### src/rtl/dpwm_pkg.sv
// dpwm_pkg: shared constants and state encoding for the DPWM-side blocks.
//   DPWM_CNT_W      DPWM counter width (period = 2^DPWM_CNT_W clocks)
//   DPWM_D_MAX      default duty clamp ceiling
//   DPWM_SS_STEP    default duty increment per soft-start step
//   DPWM_SS_FRAMES  default PWM periods per soft-start step
//   dpwm_state_e    scheduler state encoding (IDLE/SOFT_START/RUN/FAULT)
package dpwm_pkg;

    localparam int DPWM_CNT_W     = 9;
    localparam int DPWM_D_MAX     = 460;
    localparam int DPWM_SS_STEP   = 4;
    localparam int DPWM_SS_FRAMES = 2;

    typedef enum logic [1:0] {
        ST_IDLE       = 2'd0,
        ST_SOFT_START = 2'd1,
        ST_RUN        = 2'd2,
        ST_FAULT      = 2'd3
    } dpwm_state_e;

endpackage

### src/rtl/dpwm_frame_counter.sv
// dpwm_frame_counter: mirror of the DPWM period counter.
// Must share clock and reset with the DPWM so both counters stay aligned.
//   clk_i         system clock
//   rst_i         synchronous active-low reset (count -> 0)
//   frame_tick_o  high during the last count of each period (count == 2^CNT_W-1)
module dpwm_frame_counter #(
    parameter int CNT_W = 9
) (
    input  logic clk_i,
    input  logic rst_i,
    output logic frame_tick_o
);

    logic [CNT_W-1:0] count_q;
    logic [CNT_W-1:0] count_d;

    // Free-running; wraps naturally from all-ones to zero.
    assign count_d = count_q + 1'b1;

    always_ff @(posedge clk_i) begin
        if (!rst_i) count_q <= '0;
        else        count_q <= count_d;
    end

    assign frame_tick_o = &count_q;

endmodule

### src/rtl/dpwm_duty_scheduler.sv
// dpwm_duty_scheduler: sequences the duty code fed to a counter-based DPWM.
// Accepts clamped duty commands over valid/ready, ramps them in during
// soft-start, and only changes the DPWM duty at period boundaries (except
// fault/disable, which force zero on the next edge).
//   clk_i, rst_i     clock, synchronous active-low reset
//   enable_i         converter enable (level)
//   fault_i          fault request, sampled every clock
//   cmd_valid_i      duty command valid
//   cmd_duty_i       requested duty code
//   cmd_ready_o      command accept
//   d_n_input_o      registered duty code to the DPWM comparator
//   frame_tick_o     last count of the current PWM period
//   ss_done_o        high in RUN
//   fault_latched_o  high in FAULT
//   state_o          IDLE=0, SOFT_START=1, RUN=2, FAULT=3
module dpwm_duty_scheduler
    import dpwm_pkg::*;
#(
    parameter int CNT_W     = DPWM_CNT_W,
    parameter int D_MAX     = DPWM_D_MAX,
    parameter int D_MIN     = 0,
    parameter int SS_STEP   = DPWM_SS_STEP,
    parameter int SS_FRAMES = DPWM_SS_FRAMES
) (
    input  logic             clk_i,
    input  logic             rst_i,
    input  logic             enable_i,
    input  logic             fault_i,
    input  logic             cmd_valid_i,
    input  logic [CNT_W-1:0] cmd_duty_i,
    output logic             cmd_ready_o,
    output logic [CNT_W-1:0] d_n_input_o,
    output logic             frame_tick_o,
    output logic             ss_done_o,
    output logic             fault_latched_o,
    output logic [1:0]       state_o
);

    localparam int              DIV_W    = (SS_FRAMES > 1) ? $clog2(SS_FRAMES) : 1;
    localparam logic [DIV_W-1:0] DIV_LAST = DIV_W'(SS_FRAMES - 1);

    dpwm_state_e      state_q,    state_d;
    logic [CNT_W-1:0] duty_q,     duty_d;
    logic [CNT_W-1:0] target_q,   target_d;
    logic [CNT_W-1:0] pend_q,     pend_d;
    logic             pend_vld_q, pend_vld_d;
    logic [DIV_W-1:0] div_q,      div_d;

    logic             frame_tick;
    logic             accept;
    logic [CNT_W:0]   step_sum;

    function automatic logic [CNT_W-1:0] clamp_duty(input logic [CNT_W-1:0] x);
        int v;
        v = int'(x);
        if (v < D_MIN) v = D_MIN;
        if (v > D_MAX) v = D_MAX;
        return v[CNT_W-1:0];
    endfunction

    dpwm_frame_counter #(.CNT_W(CNT_W)) u_frame_counter (
        .clk_i        (clk_i),
        .rst_i        (rst_i),
        .frame_tick_o (frame_tick)
    );

    // One extra bit so the soft-start increment cannot wrap past full scale.
    assign step_sum = {1'b0, duty_q} + (CNT_W+1)'(SS_STEP);

    // RUN holds a single pending command; ready drops until the boundary
    // consumes it.
    assign cmd_ready_o = (state_q == ST_SOFT_START) ||
                         ((state_q == ST_RUN) && !pend_vld_q);
    assign accept      = cmd_valid_i && cmd_ready_o;

    always_comb begin
        state_d    = state_q;
        duty_d     = duty_q;
        target_d   = target_q;
        pend_d     = pend_q;
        pend_vld_d = pend_vld_q;
        div_d      = div_q;

        if (fault_i) begin
            // Fault bypasses the period boundary: zero duty on the next edge.
            state_d    = ST_FAULT;
            duty_d     = '0;
            target_d   = '0;
            pend_d     = '0;
            pend_vld_d = 1'b0;
            div_d      = '0;
        end else begin
            unique case (state_q)
                ST_IDLE: begin
                    duty_d = '0;
                    if (enable_i) begin
                        state_d  = ST_SOFT_START;
                        target_d = '0;
                        div_d    = '0;
                    end
                end
                ST_SOFT_START, ST_RUN: begin
                    if (!enable_i) begin
                        state_d    = ST_IDLE;
                        duty_d     = '0;
                        target_d   = '0;
                        pend_d     = '0;
                        pend_vld_d = 1'b0;
                        div_d      = '0;
                    end else if (state_q == ST_SOFT_START) begin
                        if (accept) target_d = clamp_duty(cmd_duty_i);
                        // A step uses the target held before this edge.
                        if (frame_tick) begin
                            if (div_q == DIV_LAST) begin
                                div_d = '0;
                                if ((target_q <= duty_q) ||
                                    (step_sum >= {1'b0, target_q})) begin
                                    duty_d  = target_q;
                                    state_d = ST_RUN;
                                end else begin
                                    duty_d = step_sum[CNT_W-1:0];
                                end
                            end else begin
                                div_d = div_q + 1'b1;
                            end
                        end
                    end else begin
                        // Boundary consumes the old pending value; a command
                        // accepted on this same edge waits one more period.
                        if (frame_tick && pend_vld_q) begin
                            duty_d     = pend_q;
                            pend_vld_d = 1'b0;
                        end
                        if (accept) begin
                            pend_d     = clamp_duty(cmd_duty_i);
                            pend_vld_d = 1'b1;
                        end
                    end
                end
                ST_FAULT: begin
                    duty_d = '0;
                    if (!enable_i) state_d = ST_IDLE;
                end
            endcase
        end
    end

    always_ff @(posedge clk_i) begin
        if (!rst_i) begin
            state_q    <= ST_IDLE;
            duty_q     <= '0;
            target_q   <= '0;
            pend_q     <= '0;
            pend_vld_q <= 1'b0;
            div_q      <= '0;
        end else begin
            state_q    <= state_d;
            duty_q     <= duty_d;
            target_q   <= target_d;
            pend_q     <= pend_d;
            pend_vld_q <= pend_vld_d;
            div_q      <= div_d;
        end
    end

    assign d_n_input_o     = duty_q;
    assign frame_tick_o    = frame_tick;
    assign ss_done_o       = (state_q == ST_RUN);
    assign fault_latched_o = (state_q == ST_FAULT);
    assign state_o         = state_q;

endmodule

### config.mk
export PLATFORM = asap7
export DESIGN_NAME = dpwm_duty_scheduler
export DESIGN_NICKNAME = d
export VERILOG_FILES = /design/src/rtl/dpwm_pkg.sv /design/src/rtl/dpwm_frame_counter.sv /design/src/rtl/dpwm_duty_scheduler.sv
export SDC_FILE = /design/constraint.sdc
export NUM_CORES = 1
export LEC_CHECK = 0
export BUFFER_PORTS_ARGS = -buffer_cell BUFx4_ASAP7_75t_R
export CAP_MARGIN = 10
export CORE_MARGIN = 2.5
export CORE_UTILIZATION = 60
export CORNER = TC
export DETAILED_ROUTE_END_ITERATION = 10
export PLACE_DENSITY = 0.91
export SYNTH_ARGS = -nofsm -noshare
export SYNTH_HDL_FRONTEND = slang
export SYNTH_HIERARCHICAL = 1
export SYNTH_MINIMUM_KEEP_SIZE = 0
export SYNTH_SLANG_ARGS = --single-unit
### constraint.sdc
# times in ps, capacitances in fF
create_clock -name clk_i -period 640 [get_ports clk_i]
set_input_delay 128 -clock clk_i [delete_from_list [all_inputs] [get_ports clk_i]]
set_output_delay 128 -clock clk_i [all_outputs]
set_load 10 [all_outputs]
==> metrics.log, run 1 <==
INFO  metric p_leak = 38.3 nW
INFO  metric distinct_cell_type_count_after_synthesis = 39
INFO  metric path_class = reg2out
INFO  metric clock-skew-final = 5.96 ps
INFO  metric grt_pass1_vias = 2389
INFO  metric drt-vias-per-instance = 7.22
INFO  metric drc = 0
INFO  metric holdCritPathClass = reg2reg
INFO  metric tritoncts_num_sinks = 40
INFO  metric postCtsHoldBufs = 0
INFO  metric worst-endpoint-required = 512 ps
INFO  metric finalWeightedCongestion = 0.577
INFO  metric synthesis.nets = 309
INFO  metric design.die.area = 165 um^2
INFO  metric critical_path.reg2reg.startpoint = u_frame_counter/count_q[0]$_SDFF_PN0_
INFO  metric die-height = 12.9 um
INFO  metric critical_path_peak_fanout = 7
INFO  metric power_density = 3830 nW/um^2
INFO  metric synthCells = 294
INFO  metric netlist_top_cells_area = DFFHQNx1_ASAP7_75t_R (32%), OA21x2_ASAP7_75t_R (7.2%), AND3x1_ASAP7_75t_R (5.9%)
INFO  metric tritoncts.num_buffers = 5
INFO  metric layout-drive-gt1-share = 0.397
INFO  metric route.detailed.wl_per_inst = 1.94 um
INFO  metric grt_start_max_net_pins = 28
INFO  metric clk_root_buffer_cell = BUFx2_ASAP7_75t_R
INFO  metric yosys_register_bits = 40
INFO  metric place_inst = 360
INFO  metric timing.hold.worst.start = u_frame_counter/count_q[7]$_SDFF_PN0_
INFO  metric layout_min_cycle_time = 429 ps
INFO  metric layout_utilization = 0.686
INFO  metric outcome = completed
INFO  metric grt-ovfl-total = 0
INFO  metric global_route.usage.total = 0.0512
INFO  metric cts.htree.levels = 2
INFO  metric number_of_search_and_repair_iterations_in_the_first_detailed_routing_pass = 4
INFO  metric worst_slew_margin_rel = 0.535
INFO  metric worstSetupEndpointType = output port
INFO  metric via_count = 2656
INFO  metric final-instance-count-excl-fill = 368
INFO  metric postSynthAreaPerCell = 0.126 um^2
INFO  metric io_pins = 29
INFO  metric final_min_period_over_clock_period = 0.670
INFO  metric buffers_on_ports = 28
INFO  metric ctsLongestPathBuffers = 2
INFO  metric design.core.area = 58.8 um^2
INFO  metric cts_tree = done
INFO  metric post-synth-top-area-fraction = 0.315
INFO  metric rsz0062_at_grt = false
INFO  metric effective_utilization_at_floorplan = 0.629
INFO  metric critical_path_launch_point = u_frame_counter/count_q[0]$_SDFF_PN0_
INFO  metric detailedRoute.firstIterationViolations = 124
INFO  metric timing.critical_path.from_type = register
INFO  metric ys.warnings.count = 33
INFO  metric layout.filler_cells = 320
INFO  metric report.final.slew_viol_count = 0
INFO  metric antenna_violating_nets_post_route = 0
INFO  metric flow.area_growth_from_synthesis = 9.02%
INFO  metric diodes = 0
INFO  metric wl = 714 um
INFO  metric ir_drop = 0.00120 V
INFO  metric cts.clk_slew.worst_paths = 36 ps
INFO  metric clock.fmax = 2.33 GHz
INFO  metric cp.arrival = 301 ps
INFO  metric cts_setup_buffers = 0
INFO  metric synth_sequential_area_ratio = 0.315
INFO  metric nets = 326
INFO  metric synth.largest_area_cell = DFFHQNx1_ASAP7_75t_R
INFO  metric post_dp_hpwl = 556 um
INFO  metric fin_tns_setup = 0 ps
INFO  metric finalHoldViolations = 0
INFO  metric worst_slew_pin_slew = 149 ps
INFO  metric area_of_the_mapped_netlist = 37.0 um^2
INFO  metric setup_viol = 0
INFO  metric worstSkewPairLatency = 55 ps
INFO  metric die_x = 12.9 um
INFO  metric fp-row-count = 28
INFO  metric timing.hold.ws = 64.7 ps
INFO  metric cap_viol_max_count = 0
INFO  metric grt_first_pass_wirelength = 1.13 mm
INFO  metric cts-resized-gates = 0
-- placed cells by master, fill, tap and decap left out, drive strengths merged --
cell type / Yosys / layout
AND2: 16 / 16
AND3: 26 / 26
AND4: 4 / 4
AO21: 22 / 22
AO211: 4 / 4
AO22: 2 / 2
AO221: 3 / 3
AO31: 1 / 1
AO32: 2 / 2
AOI21: 6 / 6
AOI211: 1 / 1
AOI22: 2 / 2
BUF: 18 / 35
DFFHQN: 40 / 40
FA: 1 / 1
INV: 28 / 29
NAND2: 6 / 6
NOR2: 24 / 24
NOR3: 1 / 1
OA21: 26 / 26
OA211: 17 / 17
OA22: 2 / 2
OAI21: 6 / 6
OAI22: 4 / 4
OR2: 3 / 3
OR3: 14 / 14
OR4: 3 / 3
OR5: 2 / 2
XNOR2: 7 / 7
XOR2: 3 / 3
-- power by group --
| group | internal [W] | leakage [nW] | switching [W] |
|---|---|---|---|
| sequential | 0.0000757 | 8.81 | 0.00000280 |
| combinational | 0.0000152 | 28.8 | 0.0000216 |
| clock | 0.0000143 | 0.691 | 0.0000249 |
| total | 0.000105 | 38.3 | 0.0000493 |
-- cell type report --
class | count | area [um^2] | share of cell area
Inverter | 28 | 1.25 | 0.0311
Clock buffer | 7 | 0.598 | 0.0148
Multi-Input combinational cell | 208 | 22.3 | 0.552
Clock inverter | 1 | 0.0729 | 0.00181
Tap cell | 56 | 1.63 | 0.0405
Timing Repair Buffer | 28 | 2.86 | 0.0708
Sequential cell | 40 | 11.7 | 0.289
-- cells in the mapped netlist --
cell type             count
NOR2x1_ASAP7_75t_R       24
AO22x2_ASAP7_75t_R        2
AOI22x1_ASAP7_75t_R       2
DFFHQNx1_ASAP7_75t_R     40
AOI211x1_ASAP7_75t_R      1
XNOR2x2_ASAP7_75t_R       5
OAI22x1_ASAP7_75t_R       4
INVx1_ASAP7_75t_R        26
AO21x1_ASAP7_75t_R       22
NOR3x1_ASAP7_75t_R        1
NAND2x1_ASAP7_75t_R       6
OA21x2_ASAP7_75t_R       26
OR4x2_ASAP7_75t_R         2
INVx2_ASAP7_75t_R         2
AND3x1_ASAP7_75t_R       25
AO31x2_ASAP7_75t_R        1
AND3x2_ASAP7_75t_R        1
BUFx6f_ASAP7_75t_R        5
BUFx4_ASAP7_75t_R         1
AO32x2_ASAP7_75t_R        2
BUFx2_ASAP7_75t_R         8
OA211x2_ASAP7_75t_R      17
BUFx5_ASAP7_75t_R         1
AOI21x1_ASAP7_75t_R       6
AND2x2_ASAP7_75t_R       16
XOR2x2_ASAP7_75t_R        3
FAx1_ASAP7_75t_R          1
AO221x1_ASAP7_75t_R       3
AO211x2_ASAP7_75t_R       4
XNOR2x1_ASAP7_75t_R       2
OAI21x1_ASAP7_75t_R       6
OR2x2_ASAP7_75t_R         3
AND4x1_ASAP7_75t_R        4
OA22x2_ASAP7_75t_R        2
OR5x2_ASAP7_75t_R         2
BUFx4f_ASAP7_75t_R        1
OR4x1_ASAP7_75t_R         1
BUFx3_ASAP7_75t_R         2
OR3x1_ASAP7_75t_R        14
-- cell families (layout without fill, tap and decap cells) --
logic type	after synthesis	after routing	share of synthesized area
AOI/OAI and AO/OA	98	98	0.310
xor gates and xnor gates	10	10	0.0441
adders and majority gates	1	1	0.00552
buffers and inverters	46	64	0.0831
DFF	40	40	0.315
and+or+nand+nor	99	99	0.242
-- metal layers --
metal | wire (um) | vias up | GRT usage
M1 | - | 1066 | -
M2 | 271 | 1418 | 0.111
M3 | 343 | 149 | 0.101
M4 | 80 | 23 | 0.0255
M5 | 19 | 0 | 0.0113
M6 | 0 | 0 | 0
M7 | 0 | - | 0
-- sequential cells by signal, indices dropped and copies added (netlist names) --
signal,cells
d_n_input_o,9
pend_q,9
target_q,9
u_frame_counter/count_q,9
state_o,2
div_q,1
pend_vld_q,1
-- final timing paths --
path                                      endpoint  slack [ps]  depth (start not counted)
min reg2reg  u_frame_counter/count_q[7]$_SDFF_PN0_          65                          2
max                                   frame_tick_o         211                          4
max reg2reg            d_n_input_o[2]$_SDFFE_PP0P_         216                          9
min          u_frame_counter/count_q[7]$_SDFF_PN0_          65                          2
-- worst max-delay path, stage by stage, from the launching register on --
cell and delay (ps):
DFFHQNx1_ASAP7_75t_R 76, OR4x1_ASAP7_75t_R 65, OR3x1_ASAP7_75t_R 40, INVx1_ASAP7_75t_R 22, BUFx4_ASAP7_75t_R 42
-- metrics by stage --
step	setup WS, ps	cell area [um^2]	total power (W)
2_1_floorplan	202	37.0	0.000114
5_1_grt	202	40.3	0.000158
6_report	211	40.3	0.000155
3_3_place_gp	231	39.7	0.000118
4_1_cts	211	40.3	0.000154
3_5_place_dp	223	39.7	0.000118
Note: power is estimated with default switching activity, not from simulation.
==> run 2, diff against run 1 <==
--- a/config.mk
+++ b/config.mk
@@ -5,6 +5,7 @@
 export SDC_FILE = /design/constraint.sdc
 export NUM_CORES = 1
 export LEC_CHECK = 0
+export ABC_AREA = 1
 export BUFFER_PORTS_ARGS = -buffer_cell BUFx4_ASAP7_75t_R
 export CAP_MARGIN = 10
 export CORE_MARGIN = 2.5
==> constraint.sdc (replaced) <==
# times in ps, capacitances in fF
create_clock -name clk_i -period 430 [get_ports clk_i]
set_input_delay 86 -clock clk_i [delete_from_list [all_inputs] [get_ports clk_i]]
set_output_delay 86 -clock clk_i [all_outputs]
set_load 10 [all_outputs]
==> metrics.log, run 2 <==
INFO  metric yosys_register_bits = 40 (unchanged)
INFO  metric timing.hold.ws = 55.1 ps (-9.61 ps)
INFO  metric area_of_the_mapped_netlist = 39.6 um^2 (+7.1%)
INFO  metric timing.critical_path.mode_cell = AOI21x1_ASAP7_75t_R
INFO  metric cts.clk_slew.worst_paths = 39 ps (+3 ps)
INFO  metric critical_path_peak_fanout = 10 (+3)
INFO  metric antenna_violating_nets_post_route = 0 (unchanged)
INFO  metric worstSetupEndpointType = register
INFO  metric drt-vias-per-instance = 6.65 (-7.8%)
INFO  metric worst-endpoint-required = 472 ps (-40 ps)
INFO  metric flow.area_growth_from_synthesis = 12.0%
INFO  metric layout_setup_ws = 38.2 ps (-173 ps)
INFO  metric final_cell_mix = NAND2x1_ASAP7_75t_R (44), INVx1_ASAP7_75t_R (42), DFFHQNx1_ASAP7_75t_R (40)
INFO  metric power_density = 6110 nW/um^2 (+60%)
INFO  metric fin_tns_setup = 0 ps (unchanged)
INFO  metric hold_depth = 3 (+1)
INFO  metric detailedRoute.firstIterationViolations = 107 (-14%)
INFO  metric nets = 379 (+16%)
INFO  metric synth.largest_area_cell = DFFHQNx1_ASAP7_75t_R
INFO  metric reg2reg_depth = 12 (+3)
INFO  metric async_flop_share = 0 (unchanged)
INFO  metric worst_slew_pin_slew = 72.7 ps (-76.0 ps)
INFO  metric post-synth-top-area-fraction = 0.294 (-0.0209)
INFO  metric holdCritPathClass = in2reg
INFO  metric synthesis.nets = 347 (+12%)
INFO  metric grt_pass1_vias = 2635 (+10%)
INFO  metric io_pins = 29 (unchanged)
INFO  metric critPathSlowestCell = DFFHQNx1_ASAP7_75t_R
INFO  metric postSynthAreaPerCell = 0.119 um^2 (-5.2%)
INFO  metric distinct_cell_type_count_after_synthesis = 27 (-31%)
INFO  metric cp.arrival = 434 ps (+133 ps)
INFO  metric synthCells = 332 (+13%)
INFO  metric critical_path.reg2reg.startpoint = d_n_input_o[4]$_SDFFE_PP0P_
INFO  metric design.die.area = 172 um^2 (+4.3%)
INFO  metric critPathBufInv = 1 (-1)
INFO  metric ir_drop = 0.00187 V (+56%)
INFO  metric clock-skew-final = 5.81 ps (-0.148 ps)
INFO  metric number_of_search_and_repair_iterations_in_the_first_detailed_routing_pass = 4 (unchanged)
INFO  metric worst_slew_margin_rel = 0.773 (+0.238)
INFO  metric finalHoldViolations = 0 (unchanged)
INFO  metric synth_most_common_cell = NAND2x1_ASAP7_75t_R
INFO  metric timing.critical_path.max_delay_family = compound AO/OA/AOI/OAI gates
INFO  metric design.core.area = 63.0 um^2 (+7.2%)
INFO  metric synth_sequential_area_ratio = 0.294 (-0.0209)
INFO  metric grt-ovfl-total = 0 (unchanged)
INFO  metric layout-drive-gt1-share = 0.288 (-0.110)
INFO  metric grt_start_max_net_pins = 19 (-32%)
INFO  metric endpoint_of_the_worst_hold_timing_path = pend_q[8]$_SDFFE_PP0P_
INFO  metric worstSkewPairLatency = 55 ps (about the same)
INFO  metric clock.fmax = 2.55 GHz
INFO  metric setup_viol = 0 (unchanged)
INFO  metric post_dp_hpwl = 596 um (+7.3%)
INFO  metric report.final.slew_viol_count = 0 (unchanged)
INFO  metric critical_path.cell_chain = NOR2x1 > NAND2x2 > NOR2x2 > AND2x4 > FAx1 > AOI21x1 > AOI21x1 > AOI21x1 > BUFx6f > OA21x2 > OAI21x1 > AOI21x1
INFO  metric cts_tree = done
INFO  metric layout_min_cycle_time = 392 ps
INFO  metric ranking_of_synthesized_cells_by_instance_count = NAND2x1_ASAP7_75t_R (44), INVx1_ASAP7_75t_R (42), DFFHQNx1_ASAP7_75t_R (40)
INFO  metric cap_viol_max_count = 0 (unchanged)
INFO  metric rsz0062_at_grt = false
INFO  metric cts.htree.levels = 2 (unchanged)
INFO  metric timing.hold.worst.start = cmd_duty_i[8]
INFO  metric via_count = 2814 (+5.9%)
INFO  metric tritoncts_num_sinks = 40 (unchanged)
INFO  metric diodes = 0 (unchanged)
INFO  metric timing.critical_path.from_type = register
INFO  metric wl = 725 um (+1.5%)
INFO  metric cts-resized-gates = 0 (unchanged)
INFO  metric tritoncts.num_buffers = 5 (unchanged)
INFO  metric netlist_top_cells_area = DFFHQNx1_ASAP7_75t_R (29%), AOI21x1_ASAP7_75t_R (10%), NAND2x1_ASAP7_75t_R (9.7%)
INFO  metric reg2reg_setup_slack = 38 ps (-178 ps)
INFO  metric die_x = 13.1 um (+2.1%)
INFO  metric global_route.usage.total = 0.0515 (+0.000213)
INFO  metric die-height = 13.1 um (+2.1%)
INFO  metric route.detailed.wl_per_inst = 1.71 um (-12%)
INFO  metric path_class = reg2reg
INFO  metric ys.warnings.count = 33 (unchanged)
INFO  metric drc = 0 (unchanged)
INFO  metric outcome = completed
INFO  metric fp-row-count = 29 (+3.6%)
INFO  metric final_common_cell = NAND2x1_ASAP7_75t_R
INFO  metric buffers_on_ports = 28 (unchanged)
INFO  metric finalWeightedCongestion = 0.560 (-2.9%)
INFO  metric final_min_period_over_clock_period = 0.911
INFO  metric grt_first_pass_wirelength = 1.21 mm (+7.1%)
INFO  metric clk_root_buffer_cell = BUFx2_ASAP7_75t_R
INFO  metric worstReg2RegEnd = d_n_input_o[1]$_SDFFE_PP0P_
INFO  metric synth-main-ff-cell = DFFHQNx1_ASAP7_75t_R
INFO  metric critical_path_launch_point = d_n_input_o[4]$_SDFFE_PP0P_
INFO  metric ctsLongestPathBuffers = 2 (unchanged)
INFO  metric dp_slack = 14.9 ps (-208 ps)
INFO  metric crit_path_max_incr_delay = 78 ps (+2 ps)
INFO  metric effective_utilization_at_floorplan = 0.629 (about the same)
INFO  metric p_leak = 39.3 nW (+2.4%)
[run 2: changes by cell type in the layout (fill, tap and decap cells not counted), sizes merged, moves of 14 or more]
cell / before / now
OA21: 26 / 6
NAND2: 6 / 47
AND3: 26 / 10
NOR2: 24 / 38
INV: 29 / 51
AOI21: 6 / 34
OAI21: 6 / 32
[run 2: repair_timing]
item                                    4_1_cts  5_1_grt
setup buffers                                 0        1
hold buffers                                  0        0
endpoints found under the setup margin        0        3
[run 2: layout make-up]
cell class                 instances  area, um^2
clock buffer                       7       0.598
clock inverter                     1      0.0729
fill                             336        18.6
inverter                          50        2.36
multi-input combinational        231        24.4
sequential                        40        11.7
tap                               58        1.69
timing repair buffer              36        3.62
[run 2: worst register-to-register path, delay by kind of cell, from the launching register on]
kind,cells,stage delay [ps]
AOI/OAI and AO/OA,6,130
and+or+nand+nor,4,95
DFF,1,78
adders and majority gates,1,49
buffers and inverters,1,28
[run 2: how the worst max path moves through the flow]
| stage | slack, ps | cells after the start | endpoint |
|---|---|---|---|
| detailed placement | 15 | 11 | d_n_input_o[1]$_SDFFE_PP0P_ |
| floorplan | 35 | 13 | state_o[1]$_SDFFE_PN0P_ |
| CTS | 11 | 11 | d_n_input_o[1]$_SDFFE_PP0P_ |
| global route | 23 | 12 | d_n_input_o[1]$_SDFFE_PP0P_ |
| finish | 38 | 12 | d_n_input_o[1]$_SDFFE_PP0P_ |
| global placement | 22 | 11 | d_n_input_o[0]$_SDFFE_PP0P_ |
[run 2: cells by family (layout without fill, tap and decap cells)]
group | Yosys count | count (layout) | synth area share
AO/OA/AOI/OAI | 113 | 113 | 0.318
XOR/XNOR | 6 | 6 | 0.0243
adder cells (fa/ha/maj) | 1 | 1 | 0.00515
buffers and inverters | 61 | 94 | 0.0901
flip-flops | 40 | 40 | 0.294
AND/OR/NAND/NOR | 111 | 111 | 0.268
[run 2: where the power goes]
part           switching (W)  internal [W]  total (W)
Combinational      0.0000578     0.0000330  0.0000908
Clock              0.0000375     0.0000213  0.0000588
Sequential        0.00000495      0.000117   0.000122
Total               0.000100      0.000171   0.000271
[run 2: routing by layer]
layer,global-route usage,wire [um]
M7,0,0
M6,0,0
M5,0.00917,10
M4,0.0252,94
M3,0.103,356
M2,0.110,263
[run 2: stage by stage]
step / total power (W) / cells / util / cell area [um^2]
floorplan: 0.000203 / 332 / - / 39.6
global placement: 0.000214 / 414 / 0.692 / 43.6
detailed placement: 0.000215 / 414 / 0.692 / 43.6
CTS: 0.000269 / 422 / 0.702 / 44.3
global route: 0.000279 / 423 / 0.705 / 44.4
finish: 0.000271 / 423 / 0.705 / 44.4
==> run 3, diff against run 2 <==
--- a/config.mk
+++ b/config.mk
@@ -12,7 +12,7 @@
 export CORE_UTILIZATION = 60
 export CORNER = TC
 export DETAILED_ROUTE_END_ITERATION = 10
-export PLACE_DENSITY = 0.91
+export PLACE_DENSITY = 0.85
 export SYNTH_ARGS = -nofsm -noshare
 export SYNTH_HDL_FRONTEND = slang
 export SYNTH_HIERARCHICAL = 1
==> constraint.sdc (replaced) <==
# times in ps, capacitances in fF
create_clock -name clk_i -period 489 [get_ports clk_i]
set_input_delay 97.8 -clock clk_i [delete_from_list [all_inputs] [get_ports clk_i]]
set_output_delay 97.8 -clock clk_i [all_outputs]
set_load 10 [all_outputs]
==> metrics.log, run 3 (synthesis gave the netlist of run 2 again) <==
INFO  metric grt_pass1_vias = 2618 (-0.65%)
INFO  metric power.combinational.fraction = 0.314 (-0.021)
INFO  metric detailedRoute.firstIterationViolations = 29 (-73%)
INFO  metric grt_first_pass_wirelength = 1.18 mm (-2.5%)
INFO  metric worstSetupEndpointType = register
INFO  metric io_pins = 29 (unchanged)
INFO  metric ir_drop = 0.00155 V (-17%)
INFO  metric tritoncts_num_sinks = 40 (unchanged)
INFO  metric share_seq_of_total_power = 0.430 (-0.018)
INFO  metric antenna_violating_nets_post_route = 0 (unchanged)
INFO  metric critical_path_peak_fanout = 8 (-2)
INFO  metric clk_root_buffer_cell = BUFx2_ASAP7_75t_R
INFO  metric p_leak = 39.3 nW (about the same)
INFO  metric cp.arrival = 455 ps (+21 ps)
INFO  metric net-switching-power = 0.0000874 W (-13%)
INFO  metric die-height = 13.1 um (unchanged)
INFO  metric path_class = reg2reg
INFO  metric final_min_period_over_clock_period = 0.851 (-0.0603)
INFO  metric setup_viol = 0 (unchanged)
INFO  metric final_cell_mix = NAND2x1_ASAP7_75t_R (44), INVx1_ASAP7_75t_R (42), DFFHQNx1_ASAP7_75t_R (40)
INFO  metric grt_start_max_net_pins = 19 (unchanged)
INFO  metric cts.htree.levels = 2 (unchanged)
INFO  metric cts_setup_buffers = 0 (unchanged)
INFO  metric worst_slew_margin_rel = 0.624 (-0.149)
INFO  metric critPathSlowestCell = DFFHQNx1_ASAP7_75t_R
INFO  metric fp-row-count = 29 (unchanged)
INFO  metric cell_internal_pwr = 0.000162 W (-5.5%)
INFO  metric wl = 713 um (-1.7%)
INFO  metric drt-vias-per-instance = 6.37 (-4.3%)
INFO  metric power_density = 5610 nW/um^2 (-8.2%)
INFO  metric cts-resized-gates = 0 (unchanged)
INFO  metric global_route.usage.total = 0.0502 (-0.00121)
INFO  metric rsz0062_at_grt = false
INFO  metric fin_tns_setup = 0 ps (unchanged)
INFO  metric diodes = 0 (unchanged)
INFO  metric outcome = completed
INFO  metric holdCritPathClass = reg2reg
INFO  metric design.die.area = 172 um^2 (unchanged)
INFO  metric worst_slew_pin_slew = 120 ps (+47.7 ps)
INFO  metric cap_viol_max_count = 0 (unchanged)
INFO  metric critical_path.reg2reg.startpoint = d_n_input_o[4]$_SDFFE_PP0P_
INFO  metric placedInstanceArea = 43.5 um^2 (-0.20%)
INFO  metric sw_frac_of_total = 0.351 (-0.0188)
INFO  metric ctsLongestPathBuffers = 2 (unchanged)
INFO  metric critical_path_launch_point = d_n_input_o[4]$_SDFFE_PP0P_
INFO  metric crit_path_max_incr_delay = 78 ps (about the same)
INFO  metric tritoncts.num_buffers = 5 (unchanged)
INFO  metric report.final.slew_viol_count = 0 (unchanged)
INFO  metric cts_tree = done
INFO  metric endpoint = d_n_input_o[6]$_SDFFE_PP0P_
INFO  metric post_dp_hpwl = 585 um (-1.9%)
INFO  metric postCtsHoldBufs = 0 (unchanged)
INFO  metric effective_utilization_at_floorplan = 0.629 (unchanged)
INFO  metric layout.filler_cells = 336 (unchanged)
INFO  metric worstSkewPairLatency = 54 ps (about the same)
INFO  metric nets = 377 (-0.53%)
INFO  metric die_x = 13.1 um (unchanged)
INFO  metric via_count = 2680 (-4.8%)
INFO  metric layout-drive-gt1-share = 0.284 (-0.00392)
INFO  metric worstReg2RegEnd = d_n_input_o[6]$_SDFFE_PP0P_
INFO  metric stdcell_area = 44.4 um^2 (about the same)
INFO  metric cts.clk_slew.worst_paths = 37 ps (about the same)
INFO  metric timing.critical_path.from_type = register
INFO  metric number_of_search_and_repair_iterations_in_the_first_detailed_routing_pass = 2 (-2)
INFO  metric finalWeightedCongestion = 0.541 (-3.3%)
INFO  metric design.core.area = 63.0 um^2 (unchanged)
INFO  metric route.detailed.wl_per_inst = 1.69 um (-1.2%)
INFO  metric layout_min_cycle_time = 416 ps (+24.3 ps)
INFO  metric clock.fmax = 2.40 GHz (-5.8%)
INFO  metric drc = 0 (unchanged)
INFO  metric finalHoldViolations = 0 (unchanged)
INFO  metric clock-skew-final = 5.05 ps (-0.769 ps)
INFO  metric flow.area_growth_from_synthesis = 12.0% (about the same)
INFO  metric clkPwrFrac = 0.256 (+0.039)
INFO  metric critical_path.cell_chain = NOR2x1 > NAND2x2 > NOR2x2 > AND2x4 > FAx1 > AOI21x1 > AOI21x1 > AOI21x1 > BUFx3 > NAND2x1 > AOI21x1 > OAI21x1 > AOI21x1
INFO  metric timing.critical_path.mode_cell = AOI21x1_ASAP7_75t_R
INFO  metric reg2reg_setup_slack = 73 ps (+35 ps)
INFO  metric buffers_on_ports = 28 (unchanged)
INFO  metric worst-endpoint-required = 528 ps (+56 ps)
INFO  metric final_common_cell = NAND2x1_ASAP7_75t_R
INFO  metric reg2reg_depth = 13 (+1)
INFO  metric grt-ovfl-total = 0 (unchanged)
==> run 3: worst min path at each step <==
stage | cells past startpoint | slack, ps | end | from
2_1_floorplan | 1 | 57 | u_frame_counter/count_q[6]$_SDFF_PN0_ | u_frame_counter/count_q[6]$_SDFF_PN0_
3_3_place_gp | 1 | 60 | u_frame_counter/count_q[6]$_SDFF_PN0_ | u_frame_counter/count_q[6]$_SDFF_PN0_
3_5_place_dp | 1 | 61 | u_frame_counter/count_q[6]$_SDFF_PN0_ | u_frame_counter/count_q[6]$_SDFF_PN0_
4_1_cts | 1 | 61 | u_frame_counter/count_q[6]$_SDFF_PN0_ | u_frame_counter/count_q[6]$_SDFF_PN0_
5_1_grt | 1 | 63 | u_frame_counter/count_q[6]$_SDFF_PN0_ | u_frame_counter/count_q[6]$_SDFF_PN0_
6_report | 1 | 61 | u_frame_counter/count_q[6]$_SDFF_PN0_ | u_frame_counter/count_q[6]$_SDFF_PN0_
==> run 3: power by group through the flow <==
stage / Combinational (W) / Clock (W) / Sequential, W
global placement: 0.0000775 / 0 / 0.000111
detailed placement: 0.0000781 / 0 / 0.000111
finish: 0.0000783 / 0.0000637 / 0.000107
floorplan: 0.0000679 / 0 / 0.000110
CTS: 0.0000782 / 0.0000639 / 0.000107
global route: 0.0000816 / 0.0000671 / 0.000107
==> run 3: final cells by class <==
type | instances | area, um^2 | area share
Multi-Input combinational cell | 231 | 24.4 | 0.550
Inverter | 50 | 2.36 | 0.0532
Tap cell | 58 | 1.69 | 0.0381
Sequential cell | 40 | 11.7 | 0.263
Timing Repair Buffer | 34 | 3.38 | 0.0762
Clock buffer | 8 | 0.889 | 0.0200
==> run 3: per-layer routing <==
layer,track usage,routed length [um],vias up
M2,0.106,276,1413
M4,0.0243,79,18
M7,0,0,-
M5,0.0124,18,0
M1,-,-,1140
M6,0,0,0
M3,0.0997,339,109
==> run 3: per-stage QoR <==
| stage | total power (W) | std cells | setup WS (ps) | util | hold WS (ps) |
|---|---|---|---|---|---|
| 2_1_floorplan | 0.000178 | 332 | 93.6 | - | 57.3 |
| 3_3_place_gp | 0.000189 | 413 | 87.8 | 0.690 | 60.0 |
| 3_5_place_dp | 0.000190 | 413 | 79.2 | 0.690 | 60.9 |
| 4_1_cts | 0.000249 | 421 | 73.1 | 0.704 | 61.0 |
| 5_1_grt | 0.000256 | 421 | 55.6 | 0.704 | 63.4 |
| 6_report | 0.000249 | 421 | 72.9 | 0.704 | 61.3 |
==> run 3: worst max-delay path: cells and delay by family, from the launching register on <==
family / cells / cell delay (ps)
and+or+nand+nor: 5 / 106
AOI/OAI and AO/OA: 6 / 127
DFF: 1 / 78
adders and majority gates: 1 / 49
buffers and inverters: 1 / 38
